[src/rtl/status_uart_tx.sv]
// Status uplink: sends a 7-byte 8N1 frame (A5, S, target[31:0], CHK) whenever the driver status/target changes.
// Optional STATUS_TX_HEARTBEAT_EN adds a periodic frame even when nothing changes.
module status_uart_tx #(
   parameter int CLK_HZ        = 100_000_000,
   parameter int BAUD          = 115_200,
   parameter int HEARTBEAT_CYC = 100_000_000
) (
   input  logic        CLK,
   input  logic        CPU_RESETN,
   input  logic        status_paused,
   input  logic        status_running,
   input  logic        status_warming,
   input  logic        status_found,
   input  logic        status_done,
   input  logic [31:0] target,
   output logic        UART_TXD,
   output logic        tx_busy,
   output logic [15:0] frame_cnt
);

   localparam int CLKS_PER_BIT = CLK_HZ / BAUD;
   localparam int CNT_W        = $clog2(CLKS_PER_BIT);
   localparam logic [CNT_W-1:0] BIT_LAST = CNT_W'(CLKS_PER_BIT - 1);
   localparam logic [CNT_W-1:0] CNT_ONE  = CNT_W'(1);
   localparam logic [CNT_W-1:0] CNT_ZERO = CNT_W'(0);

   localparam logic [1:0] ST_IDLE  = 2'd0;
   localparam logic [1:0] ST_START = 2'd1;
   localparam logic [1:0] ST_DATA  = 2'd2;
   localparam logic [1:0] ST_STOP  = 2'd3;
   localparam logic [2:0] LAST_BYTE = 3'd6;

   if (CLKS_PER_BIT < 4 || HEARTBEAT_CYC < 2) begin : g_bad_cfg
      $error("status_uart_tx: CLKS_PER_BIT must be >= 4 and HEARTBEAT_CYC >= 2");
   end

   function automatic logic [7:0] calc_chk(input logic [7:0] s, input logic [31:0] t);
      calc_chk = s ^ t[31:24] ^ t[23:16] ^ t[15:8] ^ t[7:0];
   endfunction

   function automatic logic [7:0] frame_byte(input logic [2:0] idx, input logic [7:0] s,
                                             input logic [31:0] t, input logic [7:0] chk);
      case (idx)
         3'd0:    frame_byte = 8'hA5;
         3'd1:    frame_byte = s;
         3'd2:    frame_byte = t[31:24];
         3'd3:    frame_byte = t[23:16];
         3'd4:    frame_byte = t[15:8];
         3'd5:    frame_byte = t[7:0];
         3'd6:    frame_byte = chk;
         default: frame_byte = 8'hFF;
      endcase
   endfunction

   logic [7:0]       snap_s;
   logic [36:0]      live_s;
   logic             change_s;
   logic             start_s;
   logic             hb_tick_s;
   logic             bit_end_s;
   logic [7:0]       cur_byte_s;

   logic [36:0]      last_r;
   logic             pending_r;
   logic [1:0]       state_r;
   logic [CNT_W-1:0] bit_cnt_r;
   logic [2:0]       bit_idx_r;
   logic [2:0]       byte_idx_r;
   logic [7:0]       s_buf_r;
   logic [31:0]      t_buf_r;
   logic [7:0]       chk_r;
   logic             txd_r;
   logic             busy_r;
   logic [15:0]      frame_cnt_r;

   assign snap_s     = {3'b000, status_paused, status_running, status_warming, status_found, status_done};
   assign live_s     = {snap_s[4:0], target};
   assign change_s   = (live_s != last_r);
   assign start_s    = (state_r == ST_IDLE) && (pending_r || hb_tick_s);
   assign bit_end_s  = (bit_cnt_r == BIT_LAST);
   assign cur_byte_s = frame_byte(byte_idx_r, s_buf_r, t_buf_r, chk_r);

`ifdef STATUS_TX_HEARTBEAT_EN
   localparam int HB_W = $clog2(HEARTBEAT_CYC);
   localparam logic [HB_W-1:0] HB_LAST = HB_W'(HEARTBEAT_CYC - 1);
   localparam logic [HB_W-1:0] HB_ONE  = HB_W'(1);
   logic [HB_W-1:0] hb_cnt_r;

   assign hb_tick_s = (hb_cnt_r == HB_LAST);

   // Heartbeat period counter, re-phased to every frame start
   always_ff @(posedge CLK or negedge CPU_RESETN) begin
      if (!CPU_RESETN) begin
         hb_cnt_r <= '0;
      end else if (start_s || hb_tick_s) begin
         hb_cnt_r <= '0;
      end else begin
         hb_cnt_r <= hb_cnt_r + HB_ONE;
      end
   end
`else
   assign hb_tick_s = 1'b0;
`endif

   // Change detection copy and the coalescing pending flag
   always_ff @(posedge CLK or negedge CPU_RESETN) begin
      if (!CPU_RESETN) begin
         last_r    <= 37'd0;
         pending_r <= 1'b1;
      end else begin
         last_r <= live_s;
         // The frame latches the live value, so a same-cycle change is already covered.
         if (start_s) begin
            pending_r <= 1'b0;
         end else if (change_s || hb_tick_s) begin
            pending_r <= 1'b1;
         end
      end
   end

   // Serialiser FSM: start bit, 8 data bits LSB first, stop bit, 7 bytes back-to-back
   always_ff @(posedge CLK or negedge CPU_RESETN) begin
      if (!CPU_RESETN) begin
         state_r     <= ST_IDLE;
         bit_cnt_r   <= CNT_ZERO;
         bit_idx_r   <= 3'd0;
         byte_idx_r  <= 3'd0;
         s_buf_r     <= 8'd0;
         t_buf_r     <= 32'd0;
         chk_r       <= 8'd0;
         txd_r       <= 1'b1;
         busy_r      <= 1'b0;
         frame_cnt_r <= 16'd0;
      end else begin
         case (state_r)
            ST_IDLE: begin
               txd_r <= 1'b1;
               if (start_s) begin
                  state_r    <= ST_START;
                  bit_cnt_r  <= CNT_ZERO;
                  byte_idx_r <= 3'd0;
                  s_buf_r    <= snap_s;
                  t_buf_r    <= target;
                  chk_r      <= calc_chk(snap_s, target);
                  txd_r      <= 1'b0;
                  busy_r     <= 1'b1;
               end
            end
            ST_START: begin
               if (bit_end_s) begin
                  state_r   <= ST_DATA;
                  bit_cnt_r <= CNT_ZERO;
                  bit_idx_r <= 3'd0;
                  txd_r     <= cur_byte_s[0];
               end else begin
                  bit_cnt_r <= bit_cnt_r + CNT_ONE;
               end
            end
            ST_DATA: begin
               if (bit_end_s) begin
                  bit_cnt_r <= CNT_ZERO;
                  if (bit_idx_r == 3'd7) begin
                     state_r <= ST_STOP;
                     txd_r   <= 1'b1;
                  end else begin
                     bit_idx_r <= bit_idx_r + 3'd1;
                     txd_r     <= cur_byte_s[bit_idx_r + 3'd1];
                  end
               end else begin
                  bit_cnt_r <= bit_cnt_r + CNT_ONE;
               end
            end
            ST_STOP: begin
               if (bit_end_s) begin
                  bit_cnt_r <= CNT_ZERO;
                  if (byte_idx_r == LAST_BYTE) begin
                     state_r     <= ST_IDLE;
                     busy_r      <= 1'b0;
                     frame_cnt_r <= frame_cnt_r + 16'd1;
                  end else begin
                     state_r    <= ST_START;
                     byte_idx_r <= byte_idx_r + 3'd1;
                     txd_r      <= 1'b0;
                  end
               end else begin
                  bit_cnt_r <= bit_cnt_r + CNT_ONE;
               end
            end
            default: begin
               state_r <= ST_IDLE;
               txd_r   <= 1'b1;
               busy_r  <= 1'b0;
            end
         endcase
      end
   end

   assign UART_TXD  = txd_r;
   assign tx_busy   = busy_r;
   assign frame_cnt = frame_cnt_r;

endmodule

[config.mk]
export PLATFORM = asap7
export DESIGN_NAME = status_uart_tx
export DESIGN_NICKNAME = d
export VERILOG_FILES = /design/src/rtl/status_uart_tx.sv
export SDC_FILE = /design/constraint.sdc
export NUM_CORES = 1
export LEC_CHECK = 0
export BUFFER_PORTS_ARGS = -buffer_cell BUFx2_ASAP7_75t_R
export CORE_MARGIN = 1
export CORE_UTILIZATION = 54
export CORNER = BC
export DETAILED_ROUTE_END_ITERATION = 12
export GPL_TIMING_DRIVEN = 0
export PLACE_DENSITY = 0.84
export REMOVE_ABC_BUFFERS = 1
export SLEW_MARGIN = 20
export SYNTH_ARGS = -nofsm -noshare
export SYNTH_HDL_FRONTEND = slang
export SYNTH_SLANG_ARGS = --single-unit
[constraint.sdc]
# times in ps, capacitances in fF
create_clock -name CLK -period 230 [get_ports CLK]
set_clock_uncertainty 10 [all_clocks]
set_input_delay 23 -clock CLK [delete_from_list [all_inputs] [get_ports CLK]]
set_output_delay 23 -clock CLK [all_outputs]
set_load 2 [all_outputs]
[asap7_excerpts/config.mk]
# From asap7/config.mk (excerpt)
# The design's config.mk overrides what is set with ?=.
export DONT_USE_CELLS          = *x1p*_ASAP7* *xp*_ASAP7*
export DONT_USE_CELLS          += SDF* ICG*
export PLACE_DENSITY ?= 0.60
export MIN_ROUTING_LAYER       ?= M2
export MIN_CLK_ROUTING_LAYER   ?= M4
export MAX_ROUTING_LAYER       ?= M7
[asap7_excerpts/tech.lef]
# From asap7/lef/asap7_tech_1x_201209.lef (excerpt)
LAYER M2
  TYPE ROUTING ;
  DIRECTION HORIZONTAL ;
  WIDTH 0.018 ;
  PITCH 0.045 0.036 ;
END M2
LAYER M3
  TYPE ROUTING ;
  DIRECTION VERTICAL ;
  PITCH 0.036 ;
  WIDTH 0.018 ;
END M3
LAYER M4
  TYPE ROUTING ;
  DIRECTION HORIZONTAL ;
  PITCH 0.048 ;
  WIDTH 0.024 ;
END M4
LAYER M5
  TYPE ROUTING ;
  DIRECTION VERTICAL ;
  PITCH 0.048 ;
  WIDTH 0.024 ;
END M5
LAYER M6
  TYPE ROUTING ;
  DIRECTION HORIZONTAL ;
  PITCH 0.064 ;
  WIDTH 0.032 ;
END M6
LAYER M7
  TYPE ROUTING ;
  DIRECTION VERTICAL ;
  PITCH 0.064 ;
  WIDTH 0.032 ;
  TYPE ROUTING ;
  DIRECTION VERTICAL ;
END M7
# From asap7/lef/asap7sc7p5t_28_R_1x_220121a.lef (excerpt)
SITE asap7sc7p5t
  CLASS CORE ;
  SIZE 0.054 BY 0.270 ;
END asap7sc7p5t
[asap7_excerpts/setRC.tcl]
# From asap7/setRC.tcl (excerpt)
# Resistance in kohm and capacitance in fF, per um of wire. Final timing uses extracted values instead.
set_layer_rc -layer M2 -resistance 4.62311E-02 -capacitance 1.84542E-01
set_layer_rc -layer M3 -resistance 3.63251E-02 -capacitance 1.53955E-01
set_layer_rc -layer M4 -resistance 2.03083E-02 -capacitance 1.89434E-01
set_layer_rc -layer M5 -resistance 1.93005E-02 -capacitance 1.71593E-01
set_layer_rc -layer M6 -resistance 1.18619E-02 -capacitance 1.76146E-01
set_layer_rc -layer M7 -resistance 1.25311E-02 -capacitance 1.47030E-01
set_wire_rc -signal -resistance 3.23151E-02 -capacitance 1.73323E-01
set_wire_rc -clock -resistance 5.13971E-02 -capacitance 1.44549E-01
[asap7_excerpts/cells.lib]
/* Parts of the Liberty data used for synthesis and timing (excerpt, values as in the source).
   Cells: for some kinds of gate, the type with the most instances after synthesis of the first run.
   Some cells of the worst setup path after layout of the first run are included. Some of that
   path's arcs have their delay table, in full. The other tables are samples, cut to their first
   index points. Units and nominal conditions, the same in each file, are given once. Everything
   else is left out. */
/* asap7/lib/NLDM/asap7sc7p5t_AO_RVT_FF_nldm_211120.lib.gz */
library (asap7sc7p5t_AO_RVT_FF_nldm_211120) {
  delay_model : table_lookup;
  capacitive_load_unit (1,ff);
  leakage_power_unit : "1pW";
  time_unit : "1ps";
  voltage_unit : "1V";
  nom_temperature : 0;
  nom_voltage : 0.77;
  operating_conditions (PVT_0P77V_0C) {
    process : 1;
    temperature : 0;
    voltage : 0.77;
  }
  cell (AO21x1_ASAP7_75t_R) {
    area : 0.08748;
    leakage_power () {
      value : 82.0151;
    }
    pin (Y) {
      direction : output;
      function : "(A1 * A2) + (B)";
    }
    pin (A1) {
      direction : input;
      capacitance : 0.620008;
    }
    pin (A2) {
      direction : input;
      capacitance : 0.634173;
    }
    pin (B) {
      direction : input;
      capacitance : 0.634463;
    }
  }
}
/* asap7/lib/NLDM/asap7sc7p5t_INVBUF_RVT_FF_nldm_220122.lib.gz */
library (asap7sc7p5t_INVBUF_RVT_FF_nldm_211120) {
  cell (INVx1_ASAP7_75t_R) {
    area : 0.04374;
    leakage_power () {
      value : 32.6162;
    }
    pin (Y) {
      direction : output;
      function : "!A";
    }
    pin (A) {
      direction : input;
      capacitance : 0.683716;
    }
  }
}
/* asap7/lib/NLDM/asap7sc7p5t_SIMPLE_RVT_FF_nldm_211120.lib.gz */
library (asap7sc7p5t_SIMPLE_RVT_FF_nldm_250407) {
  lu_table_template (delay_template_7x7) {
    variable_1 : input_net_transition;
    variable_2 : total_output_net_capacitance;
  }
  cell (NOR2x1_ASAP7_75t_R) {
    area : 0.08748;
    cell_leakage_power : 45.8729;
    leakage_power () {
      value : 45.8729;
    }
    pin (Y) {
      direction : output;
      function : "(!A * !B)";
      timing () {
        related_pin : "B";
        timing_sense : negative_unate;
        timing_type : combinational;
        cell_rise (delay_template_7x7) {
          index_1 ("5, 10, 20, 40, 80, 160, 320");
          index_2 ("0.72, 1.44, 2.88, 5.76, 11.52, 23.04, 46.08");
          values ( \
            "5.97304, 7.93538, 11.7201, 19.1487, 33.8854, 63.3077, 122.093", \
            "7.35075, 9.4301, 13.2457, 20.7021, 35.4657, 64.9064, 123.721", \
            "9.11875, 11.9025, 16.3684, 23.8618, 38.6546, 68.128, 126.977", \
            "11.4874, 15.1058, 20.9371, 30.0901, 45.1159, 74.5354, 133.43", \
            "14.5919, 19.3293, 27.0275, 39.0425, 57.5385, 87.6138, 146.398", \
            "18.7822, 24.9336, 34.8863, 50.7146, 75.1764, 112.421, 172.605", \
            "24.3169, 32.3296, 45.2711, 65.9873, 98.0907, 147.468, 222.148" \
          );
        }
      }
    }
    pin (A) {
      direction : input;
      capacitance : 1.08944;
    }
    pin (B) {
      direction : input;
      capacitance : 1.10419;
    }
  }
  cell (OR4x2_ASAP7_75t_R) {
    area : 0.11664;
    pin (Y) {
      direction : output;
      function : "(A) + (B) + (C) + (D)";
      timing () {
        related_pin : "C";
        timing_sense : positive_unate;
        timing_type : combinational;
        cell_fall (delay_template_7x7) {
          index_1 ("5, 10, 20, 40, 80, 160, 320");
          index_2 ("1.44, 2.88, 5.76, 11.52, 23.04, 46.08, 92.16");
          values ( \
            "31.1404, 34.4198, 39.6615, 48.251, 63.0678, 90.5529, 144.235", \
            "32.0426, 35.3186, 40.5636, 49.1541, 63.989, 91.433, 145.147", \
            "33.772, 37.0467, 42.2917, 50.8846, 65.7045, 93.1941, 146.891", \
            "37.1491, 40.4303, 45.6838, 54.2735, 69.1358, 96.5985, 150.297", \
            "42.4906, 45.891, 51.3268, 60.1022, 75.159, 102.717, 156.422", \
            "51.7701, 55.3121, 60.8943, 69.8834, 85.1029, 112.961, 166.775", \
            "67.8466, 71.6508, 77.6112, 86.9934, 102.537, 130.508, 184.479" \
          );
        }
      }
    }
    pin (A) {
      direction : input;
      capacitance : 0.656953;
    }
    pin (B) {
      direction : input;
      capacitance : 0.61397;
    }
    pin (C) {
      direction : input;
      capacitance : 0.611683;
    }
    pin (D) {
      direction : input;
      capacitance : 0.629715;
    }
  }
  cell (XNOR2x2_ASAP7_75t_R) {
    area : 0.16038;
    cell_leakage_power : 154.365;
    leakage_power () {
      value : 154.365;
    }
    pin (Y) {
      direction : output;
      function : "(A * B) + (!A * !B)";
    }
    pin (A) {
      direction : input;
      capacitance : 1.08224;
    }
    pin (B) {
      direction : input;
      capacitance : 1.01434;
    }
  }
}
/* asap7/lib/NLDM/asap7sc7p5t_SEQ_RVT_FF_nldm_220123.lib */
library (asap7sc7p5t_SEQ_RVT_FF_nldm_220123) {
  power_lut_template (passive_power_template_7x1) {
    variable_1 : input_transition_time;
  }
  cell (DFFASRHQNx1_ASAP7_75t_R) {
    area : 0.37908;
    leakage_power () {
      value : 190.671;
    }
    pin (QN) {
      direction : output;
      function : "IQN";
    }
    pin (CLK) {
      direction : input;
      capacitance : 0.503152;
      internal_power () {
        when : "(!D * !RESETN * !SETN * !QN)";
        rise_power (passive_power_template_7x1) {
          index_1 ("5, 10, 20");
          values ( \
            "0.3345, 0.32966, 0.324972" \
          );
        }
      }
    }
    pin (D) {
      direction : input;
      capacitance : 0.623429;
    }
    pin (RESETN) {
      direction : input;
      capacitance : 0.802909;
    }
    pin (SETN) {
      direction : input;
      capacitance : 1.16446;
    }
    ff (IQN,IQNN) {
      clear : "!SETN";
      clocked_on : "CLK";
      next_state : "!D";
      preset : "!RESETN";
    }
  }
}
== Use of the excerpt's cells after synthesis of the first run ==
{| class="wikitable"
|+ Cells by type
! cell !! number !! area of all instances (um2)
|-
| DFFASRHQNx1 || 119 || 45.111
|-
| AO21x1 || 70 || 6.124
|-
| XNOR2x2 || 59 || 9.462
|-
| NOR2x1 || 51 || 4.461
|-
| INVx1 || 44 || 1.925
|-
| OR4x2 || 1 || 0.117
|-
| types not in the excerpt (34) || 214 || 22.045
|-
| all cells || 558 || 89.244
|}

== Slew, load and delay along the final worst setup path of the first run ==
With extracted wires. A load is pins plus wire; the timer also models wire resistance, so a delay can differ from the table's value at that load.

* Path type: register to register
* Launch clock arrival: 61.3 ps

{| class="wikitable"
|+ Arcs
! cell !! arc !! transitions !! input wire delay (ps) !! input slew (ps) !! fanout !! load (fF) !! arc delay (ps) !! arrival at the output (ps)
|-
| DFFASRHQNx1 || CLK -> QN || rise -> rise || 0.0 || 11.8 || 2 || 2.18 || 45.4 || 106.8
|-
| INVx2 || A -> Y || rise -> fall || 0.2 || 23.4 || 2 || 1.98 || 8.3 || 115.3
|-
| OR5x2 || B -> Y || fall -> fall || 0.3 || 10.6 || 2 || 2.17 || 37.7 || 153.3
|-
| OR4x1 || A -> Y || fall -> fall || 0.3 || 15.9 || 2 || 1.60 || 27.7 || 181.2
|-
| OR4x2 || C -> Y || fall -> fall || 0.2 || 14.7 || 2 || 1.64 || 33.3 || 214.6
|-
| OR5x1 || A -> Y || fall -> fall || 0.1 || 12.6 || 2 || 2.49 || 33.3 || 248.0
|-
| NOR2x1 || B -> Y || fall -> rise || 0.3 || 21.4 || 1 || 1.95 || 13.7 || 262.0
|-
| XNOR2x1 || B -> Y || rise -> rise || 0.2 || 18.2 || 1 || 0.75 || 16.7 || 278.8
|}

* Data arrival time: 278.9 ps
* Data required time: 266.0 ps
* Setup slack: -12.9 ps

==> reports/results.ini, run 1 <==
[outcome]
status=finished, violations left
violations=negative setup slack

[place]
gp_congestion=0.601
dp_hpwl_microns=1200
io_buffer_count=56
placed_cells=801

[final_layout]
area_delta_synth_final_pct=34.9
drive_gt1_share_pct=43.9
final_cells=1024
antenna_cells=0
seq_area_sq_um=45.1
nFillCells=651
multi_input_area_sq_um=40.4
nets=956
utilization_pct=74.1

[grt]
grt_pass1_wl_microns=3420
grt_usage_pct=12.1
grt_remaining_overflow=0
first_global_vias=6538
grt_start_max_net_pins=71

[floorplanning]
dieWidth_microns=14.9
io_pins=57
fp-row-count=47
die_area_sq_um=221
die_h_microns=14.9
start_util_pct=55.0
core_sq_um=162

[timing]
drv_slew=0
setup_viol=5
fin_ws_ps=-12.9
clock.fmax_mhz=4120
relSlewSlack_pct=52.1
min_period_ps=243
worst_slew_pin_slew_ps=153
hold_viol=0
tns_ps=-33.9
period_share_pct=106
rsz0062_at_grt=yes

[critical_path]
crit_fanout=2
setup.worst_path.end=frame_cnt[15]
regToRegSetupSlack_ps=-13
criticalPathCategory=flop to flop
cp-start-kind=flop
r2r_start=byte_idx_r[0]
crit_path_start=byte_idx_r[0]
timing.rr.end=frame_cnt[15]
critPathArrivalTime_ps=279
reg2regPathDepth=7
cp-end-kind=flop
cp_data_required_time_ps=266

[route]
viasPerCell=6.84
drc=0
vias=7007
first_pass_iters=4
wl_microns=2210
wire_per_inst_microns=2.16
drt_iter0_markers=221
drtAntennaViolNets=0

[yosys]
yosys.area.top_type=DFFASRHQNx1
syn-cell-area_sq_um=89.2
yosysWarnings=1
synth.top_cell.area_share_pct=50.5
yosys-top-cells-count=119 x DFFASRHQNx1, 70 x AO21x1, 59 x XNOR2x2
synthCells=558
yosysUniqueCellTypes=40
synthArstFlopShare_pct=100
ys.flop_type=DFFASRHQNx1
post-synth-top-count-cell=DFFASRHQNx1
synth_seq_area_share_pct=50.5
syn_avg_cell_area_sq_um=0.160
netlist_top_cells_area=DFFASRHQNx1 51%, XNOR2x2 11%, AO21x1 6.9%
synth-seq-cells=119

[hold_path]
hold_start=target[22]
hp-class=input pin to flop

[clocking]
clockBufferDepth=2
clk_latency_ps=62
cts_tree=built
cts-root-buf=BUFx4
h-tree-depth=4
numCtsBuffers=17
clock-sinks=119
path_clk_slew_ps=12

[power]
ir_drop_mv=8.89
powerDensity_nw_per_um2=21000
p_leak_nw=68.3

[run]
maxCapViolCount=0

-- what timing repair did --
item / CTS / global route
setup endpoints to repair: 70 / 22
hold endpoints to repair: 123 / 0
setup buffers: 23 / 14
hold buffers: 153 / 0
cloned: 0 / 1
gates resized for setup: 8 / 8
pin swaps: 8 / 9
-- layout make-up --
type / instances / share of cell area, %
repair buffers: 248 / 16.2
inverters: 45 / 1.72
flip-flops and latches: 119 / 37.5
clock inverters: 9 / 0.606
clock buffers: 23 / 3.78
well taps: 94 / 2.28
multi-input cells: 367 / 33.6
tie cells: 119 / 4.32
-- metrics by stage --
stage	worst slack, ps	power [mW]	hold WS (ps)	cell area (sq um)
after floorplan	-77.1	1.43	-12.8	92.3
after global placement	-103	1.52	18.7	99.1
after detailed placement	-104	1.53	18.8	99.8
after CTS	-8.71	2.50	2.20	119
after global routing	-18.9	2.58	2.96	120
final	-12.9	2.52	3.83	120
-- layer usage --
layer | vias to the layer above | routed length [microns] | GRT usage (%)
M7 | - | 0 | 0
M2 | 3763 | 656 | 25.0
M5 | 0 | 64 | 3.16
M4 | 72 | 269 | 3.56
M6 | 0 | 0 | 0
M1 | 2510 | - | -
M3 | 662 | 1220 | 27.0
-- critical path, stage by stage, from the launching register on --
cell	delay [ps]
DFFASRHQNx1	45
INVx2	8
OR5x2	38
OR4x1	28
OR4x2	33
OR5x1	33
NOR2x1	14
XNOR2x1	17
-- state kept, by name, indices dropped and copies added, names as in the netlist --
signal	cells
UART_TXD	1
bit_cnt_r	10
bit_idx_r	3
byte_idx_r	3
chk_r	8
frame_cnt	16
last_r	37
pending_r	1
s_buf_r	5
state_r	2
t_buf_r	32
tx_busy	1
-- cell usage in the layout, fill, tap and decap left out, types with 19 or more instances in the layout --
cell and instances:
OA21x2 19, DFFASRHQNx1 119, OR4x1 23, XNOR2x2 59, BUFx3 30, BUFx2 209, AO21x1 70, OAI21x1 19
TIEHIx1 119, NOR2x1 51, INVx1 42
-- report_power, final --
part	switching [mW]	total [mW]	internal, mW
sequential	0.134	1.03	0.895
clock	0.344	0.917	0.573
combinational	0.233	0.577	0.344
total	0.710	2.52	1.81
-- how the worst min path moves through the flow --
stage            endpoint  depth (start not counted)
2_1_floorplan    UART_TXD                          0
6_report       last_r[22]                          5
3_5_place_dp   last_r[10]                          1
5_1_grt        last_r[14]                          5
4_1_cts         last_r[0]                          5
3_3_place_gp    last_r[8]                          1
-- cells by family after synthesis --
family                 after synthesis  share of synthesized area (%)
XOR/XNOR                            63                           11.3
buffers and inverters               72                           4.61
AO/OA/AOI/OAI                      150                           17.6
flip-flops                         119                           50.5
other                                1                         0.0490
AND/OR/NAND/NOR                    153                           15.8
(Power assumes the default switching activity.)
==> inputs of run 2 (changes only) <==
--- a/config.mk
+++ b/config.mk
@@ -7,11 +7,11 @@
 export LEC_CHECK = 0
 export BUFFER_PORTS_ARGS = -buffer_cell BUFx2_ASAP7_75t_R
 export CORE_MARGIN = 1
-export CORE_UTILIZATION = 54
+export CORE_UTILIZATION = 40
 export CORNER = BC
 export DETAILED_ROUTE_END_ITERATION = 12
 export GPL_TIMING_DRIVEN = 0
-export PLACE_DENSITY = 0.84
+export PLACE_DENSITY = 0.67
 export REMOVE_ABC_BUFFERS = 1
 export SLEW_MARGIN = 20
 export SYNTH_ARGS = -nofsm -noshare
==> run 2 against run 1 <==
The flow still finishes with violations (negative setup slack). Flip-flop and latch count stayed put. Die area is 30% higher. Hold slack worse by 1.0 ps. Final area is 0.42% higher. Maximum frequency is 0.90% higher. Global-route usage is 3.2 points lower. Critical path depth is 1 lower. Critical endpoint unchanged.
==> reports/results.ini, run 2 (same netlist as run 1, synthesis figures left out) <==
[clocking]
cts-root-buf=BUFx4
clk_latency_ps=63  ; about the same
clockBufferDepth=2  ; unchanged
h-tree-depth=4  ; unchanged
numCtsBuffers=17  ; unchanged
path_clk_slew_ps=13  ; about the same
cts_tree=built
clock-sinks=119  ; unchanged

[floorplanning]
dieWidth_microns=16.9  ; +14%
core_sq_um=221  ; +36%
die_area_sq_um=287  ; +30%
fp-row-count=55  ; +17%
start_util_pct=40.3  ; -15 points
die_h_microns=16.9  ; +14%
io_pins=57  ; unchanged

[critical_path]
crit_fanout=3  ; +1
critPathArrivalTime_ps=277  ; -2 ps
crit_chain=OR5x2 > OR4x1 > OR4x2 > OR5x1 > NOR2x1 > XNOR2x1
critical-path-top-delay-family=simple AND/OR/NAND/NOR gates
cp-end-kind=flop
criticalPathCategory=flop to flop
critPathBufInv=0  ; -1
slowest_delay_ps=47  ; +2 ps
cp_data_required_time_ps=266  ; about the same
cp-start-kind=flop
cpMaxStageDelayCell=DFFASRHQNx1

[timing]
setup_viol=5  ; unchanged
drv_slew=0  ; unchanged
fin_ws_ps=-10.7  ; +2.17 ps
clock.fmax_mhz=4150  ; +0.90%
relSlewSlack_pct=72.4  ; +20 points
rsz0062_at_grt=yes
tns_ps=-28.2  ; +5.69 ps
worst_slew_pin_slew_ps=88.4  ; -64.8 ps
min_period_ps=241  ; -2.17 ps
period_share_pct=105  ; -0.94 points
hold_viol=0  ; unchanged

[power]
powerDensity_nw_per_um2=20300  ; -3.3%
p_sw_mw=0.736  ; +3.7%
p_int_mw=1.71  ; -5.4%
p_leak_nw=67.0  ; -2.0%
power_frac_comb_pct=23.1  ; +0.2 points
total_power_mw=2.45  ; -2.9%
swShare_pct=30.1  ; +1.9 points
ir_drop_mv=6.48  ; -27%
clockPowerShare_pct=35.2  ; -1.1 points
seqPwrFrac_pct=41.7  ; +0.9 points

[hold_path]
hp-class=input pin to flop

[route]
drt_iter0_markers=191  ; -14%
vias=6768  ; -3.4%
wl_m3_microns=1100  ; -9.9%
viasPerCell=6.52  ; -4.7%
dr_wl_m4_microns=189  ; -30%
drc=0  ; unchanged
drtAntennaViolNets=0  ; unchanged
wire_per_inst_microns=1.98  ; -7.9%
first_pass_iters=4  ; unchanged
drt-m2-wl_microns=730  ; +11%
wl_microns=2060  ; -6.7%

[grt]
grt_start_max_net_pins=71  ; unchanged
busiest_layer=M2
grt_remaining_overflow=0  ; unchanged
first_global_vias=6316  ; -3.4%
grt_usage_pct=8.92  ; -3.2 points
grt_pass1_wl_microns=3220  ; -5.8%
globalRoutem2Util_pct=19.9  ; -5.1 points
gr-usage-m4_pct=2.31  ; -1.3 points
grt_use_m3_pct=19.2  ; -7.8 points

[final_layout]
layout_common_cells=210 x BUFx2, 119 x DFFASRHQNx1, 119 x TIEHIx1
antenna_cells=0  ; unchanged
nets=954  ; -0.21%
area_delta_synth_final_pct=35.5
final_common_cell=BUFx2
drive_gt1_share_pct=43.6  ; -0.23 points
top_register=last_r
nFillCells=1078  ; +66%
largest_register_ffs=37  ; unchanged

[outcome]
violations=negative setup slack
status=finished, violations left

[run]
maxCapViolCount=0  ; unchanged

[place]
io_buffer_count=56  ; unchanged
gp_congestion=0.552  ; -8.2%
dp_hpwl_microns=1220  ; +1.6%

run 2: what timing repair did:
action | in CTS | in global routing
setup endpoints to repair | 70 | 36
endpoints found under the hold margin | 144 | 0
gates cloned | 0 | 1
hold buffers | 155 | 0
pin swaps | 8 | 8
resized for setup | 10 | 4
setup buffers | 28 | 4
run 2: area by class of cell:
| cell class | instances | area (sq um) | share of cell area [%] |
|---|---|---|---|
| Clock buffer | 18 | 3.54 | 2.93 |
| Clock inverter | 14 | 1.98 | 1.64 |
| Inverter | 45 | 2.04 | 1.69 |
| Multi-Input combinational cell | 367 | 40.4 | 33.4 |
| Sequential cell | 119 | 45.1 | 37.3 |
| Tap cell | 110 | 3.21 | 2.65 |
| Tie cell | 119 | 5.21 | 4.31 |
| Timing Repair Buffer | 246 | 19.4 | 16.0 |
run 2: final timing paths:
check | startpoint | endpoint | slack [ps] | cells past startpoint
max | byte_idx_r[1] | frame_cnt[15] | -11 | 6
min | target[21] | last_r[21] | 3 | 5
max reg2reg | byte_idx_r[1] | frame_cnt[15] | -11 | 6
min reg2reg | frame_cnt[15] | frame_cnt[15] | 30 | 1
max in group asynchronous | CPU_RESETN | UART_TXD | 110 | 8
min in group asynchronous | CPU_RESETN | frame_cnt[15] | 7 | 6
run 2: worst register-to-register path, delay by kind of cell (launching register included):
| kind | cells | stage delay (ps) |
|---|---|---|
| flops | 1 | 47 |
| xor+xnor | 1 | 16 |
| simple gates | 5 | 152 |
run 2: power groups by stage:
stage	clock [mW]	sequential [mW]	combinational, mW
after floorplan	0	1.02	0.413
after global placement	0	1.04	0.479
after detailed placement	0	1.04	0.491
after CTS	0.868	1.02	0.563
after global routing	0.897	1.03	0.592
final	0.863	1.02	0.567
run 2: routing by layer:
layer	vias up	part of all wire, %
M1	2506	-
M2	3776	35
M3	433	53
M4	49	9.2
M5	2	2.1
M6	2	0
M7	-	0
run 2: per-stage QoR:
stage | setup WS [ps] | hold WS (ps) | util [%] | cell area (sq um) | instances
after floorplan | -77.1 | -12.8 | - | 92.3 | 649
after global placement | -108 | 18.8 | 45.0 | 99.6 | 815
after detailed placement | -109 | 17.6 | 45.4 | 101 | 818
after CTS | -7.93 | 0.0147 | 54.3 | 120 | 1033
after global routing | -16.1 | 1.02 | 54.6 | 121 | 1038
final | -10.7 | 2.79 | 54.6 | 121 | 1038
==> inputs of run 3 (changes only) <==
--- a/config.mk
+++ b/config.mk
@@ -5,13 +5,13 @@
 export SDC_FILE = /design/constraint.sdc
 export NUM_CORES = 1
 export LEC_CHECK = 0
-export BUFFER_PORTS_ARGS = -buffer_cell BUFx2_ASAP7_75t_R
 export CORE_MARGIN = 1
 export CORE_UTILIZATION = 40
 export CORNER = BC
 export DETAILED_ROUTE_END_ITERATION = 12
+export DONT_BUFFER_PORTS = 1
 export GPL_TIMING_DRIVEN = 0
-export PLACE_DENSITY = 0.67
+export PLACE_DENSITY = 0.65
 export REMOVE_ABC_BUFFERS = 1
 export SLEW_MARGIN = 20
 export SYNTH_ARGS = -nofsm -noshare
==> run 3 against run 2 <==
The run ends with max-slew violations, negative setup slack unresolved. Final area increased by 0.48%. First-iteration DRC count decreased by 25%. Routed wire length increased by 6.4%. Sequential power about the same. Die area unchanged. Via count increased by 3.1%. Maximum frequency increased by 0.49%. Utilization increased by 0.26 points. Non-clock buffer count increased by 9. Critical endpoint unchanged.
==> reports/results.ini, run 3 (same netlist as run 1, synthesis figures left out) <==
[floorplanning]
core_sq_um=221  ; unchanged
die_area_sq_um=287  ; unchanged
io_pins=57  ; unchanged
die_h_microns=16.9  ; unchanged
dieWidth_microns=16.9  ; unchanged
fp-row-count=55  ; unchanged
start_util_pct=40.3  ; unchanged

[final_layout]
area_delta_synth_final_pct=36.1
drive_gt1_share_pct=44.3  ; +0.65 points
nFillCells=1034  ; -4.1%
antenna_cells=0  ; unchanged
top_register=last_r
layout_common_cells=215 x BUFx2, 119 x DFFASRHQNx1, 119 x TIEHIx1
largest_register_ffs=37  ; unchanged
utilization_pct=54.9  ; +0.26 points
final_common_cell=BUFx2
nets=963  ; +0.94%

[hold_path]
hold_start=target[30]
hp-class=input pin to flop

[route]
drc=0  ; unchanged
wl_m3_microns=1170  ; +6.3%
wl_microns=2190  ; +6.4%
top_layer=M5
vias=6975  ; +3.1%
drtAntennaViolNets=0  ; unchanged
drt-m2-wl_microns=753  ; +3.2%
viasPerCell=6.66  ; +2.2%
dr_wl_m4_microns=222  ; +17%
drt_iter0_markers=144  ; -25%
wire_per_inst_microns=2.09  ; +5.5%
first_pass_iters=4  ; unchanged

[place]
gp_congestion=0.547  ; -0.80%
preCtsSetupSlack_ps=-112  ; -3.63 ps
dp_hpwl_microns=1210  ; -1.3%
io_buffer_count=0  ; -100%

[outcome]
status=finished, violations left
violations=max-slew violations, negative setup slack

[power]
clockPowerShare_pct=35.7  ; +0.5 points
swShare_pct=29.6  ; -0.42 points
ir_drop_mv=8.04  ; +24%
p_int_mw=1.78  ; +4.1%
seqPwrFrac_pct=40.4  ; -1.3 points
p_sw_mw=0.752  ; +2.0%
p_leak_nw=67.4  ; +0.72%
powerDensity_nw_per_um2=20900  ; +3.0%
power_frac_comb_pct=23.9  ; +0.8 points

[timing]
setup_viol=6  ; +1
period_share_pct=104  ; -0.51 points
min_period_ps=240  ; -1.17 ps
clock.fmax_mhz=4170  ; +0.49%
relSlewSlack_pct=-0.173  ; -73 points
hold_viol=0  ; unchanged
tns_ps=-31.8  ; -3.58 ps
fin_ws_ps=-9.53  ; +1.17 ps
rsz0062_at_grt=yes
drv_slew=5  ; +5
worst_slew_pin_slew_ps=321  ; +232 ps

[critical_path]
cp-end-kind=flop
crit_path_start=byte_idx_r[0]
criticalPathCategory=flop to flop
timing.rr.end=frame_cnt[15]
crit_fanout=2  ; -1
setup.worst_path.end=frame_cnt[15]
r2r_start=byte_idx_r[0]
critPathArrivalTime_ps=278  ; about the same
regToRegSetupSlack_ps=-10  ; about the same
cp_data_required_time_ps=268  ; +2 ps
reg2regPathDepth=7  ; +1
cp-start-kind=flop

[grt]
grt_pass1_wl_microns=3230  ; about the same
grt_start_max_net_pins=118  ; +66%
grt_usage_pct=8.97  ; +0.047 points
first_global_vias=6259  ; -0.90%
grt_remaining_overflow=0  ; unchanged

[run]
maxCapViolCount=0  ; unchanged

[clocking]
h-tree-depth=4  ; unchanged
clk_latency_ps=64  ; about the same
clockBufferDepth=2  ; unchanged
cts_tree=built
cts-root-buf=BUFx4
path_clk_slew_ps=12  ; about the same
clock-sinks=119  ; unchanged
numCtsBuffers=17  ; unchanged

run 3: changes by cell type in the layout (fill, tap and decap cells not counted), moves of 2 or more:
cell and change:
BUFx12 +2, BUFx2 +5, INVx5 +2, BUFx6f -2, BUFx3 +5, BUFx16f -3
INVx4 -3
run 3: layout make-up:
| type | instances | area, sq um | area share, % |
|---|---|---|---|
| flip-flops and latches | 119 | 45.1 | 37.1 |
| inverters | 45 | 2.06 | 1.69 |
| repair buffers | 255 | 19.6 | 16.2 |
| clock inverters | 13 | 1.94 | 1.60 |
| tie cells | 119 | 5.21 | 4.29 |
| well taps | 110 | 3.21 | 2.64 |
| clock buffers | 19 | 3.83 | 3.16 |
| multi-input cells | 367 | 40.5 | 33.3 |
run 3: worst min-delay path by stage:
| stage | to | cells after the start |
|---|---|---|
| 6_report | last_r[30] | 5 |
| 5_1_grt | last_r[30] | 5 |
| 4_1_cts | last_r[36] | 3 |
| 3_3_place_gp | last_r[8] | 0 |
| 3_5_place_dp | last_r[0] | 0 |
| 2_1_floorplan | UART_TXD | 0 |
run 3: power by group through the flow:
stage          Combinational [mW]  Sequential [mW]  Clock [mW]
6_report                    0.605             1.02       0.905
4_1_cts                     0.578             1.02       0.908
3_3_place_gp                0.431             1.04           0
3_5_place_dp                0.435             1.04           0
2_1_floorplan               0.413             1.02           0
5_1_grt                     0.629             1.03       0.936
run 3: what timing repair did:
action	CTS	global route
pin swaps	11	8
hold buffers	164	53
cloned	0	2
hold endpoints to repair	202	36
endpoints found under the setup margin	71	44
setup buffers	25	12
run 3: through the flow:
step | cell area, sq um | total power [mW] | hold WS (ps) | cells
2_1_floorplan | 92.3 | 1.43 | -12.8 | 649
3_3_place_gp | 95.5 | 1.47 | 3.21 | 759
3_5_place_dp | 95.5 | 1.47 | 3.23 | 759
4_1_cts | 116 | 2.51 | -24.6 | 980
5_1_grt | 121 | 2.60 | -0.114 | 1047
6_report | 121 | 2.54 | 2.04 | 1047
run 3: metal layers:
metal	GRT usage (%)	vias to the layer above
M1	-	2524
M3	19.5	497
M4	2.56	54
M2	19.5	3900
M6	0	0
M5	2.02	0
M7	0	-
run 3: critical path, cell delays in order, from the launching register on:
cell and delay (ps):
DFFASRHQNx1 45, INVx2 8, OR5x2 39, OR4x1 28, OR4x2 33, OR5x1 33, NOR2x1 13, XNOR2x1 16
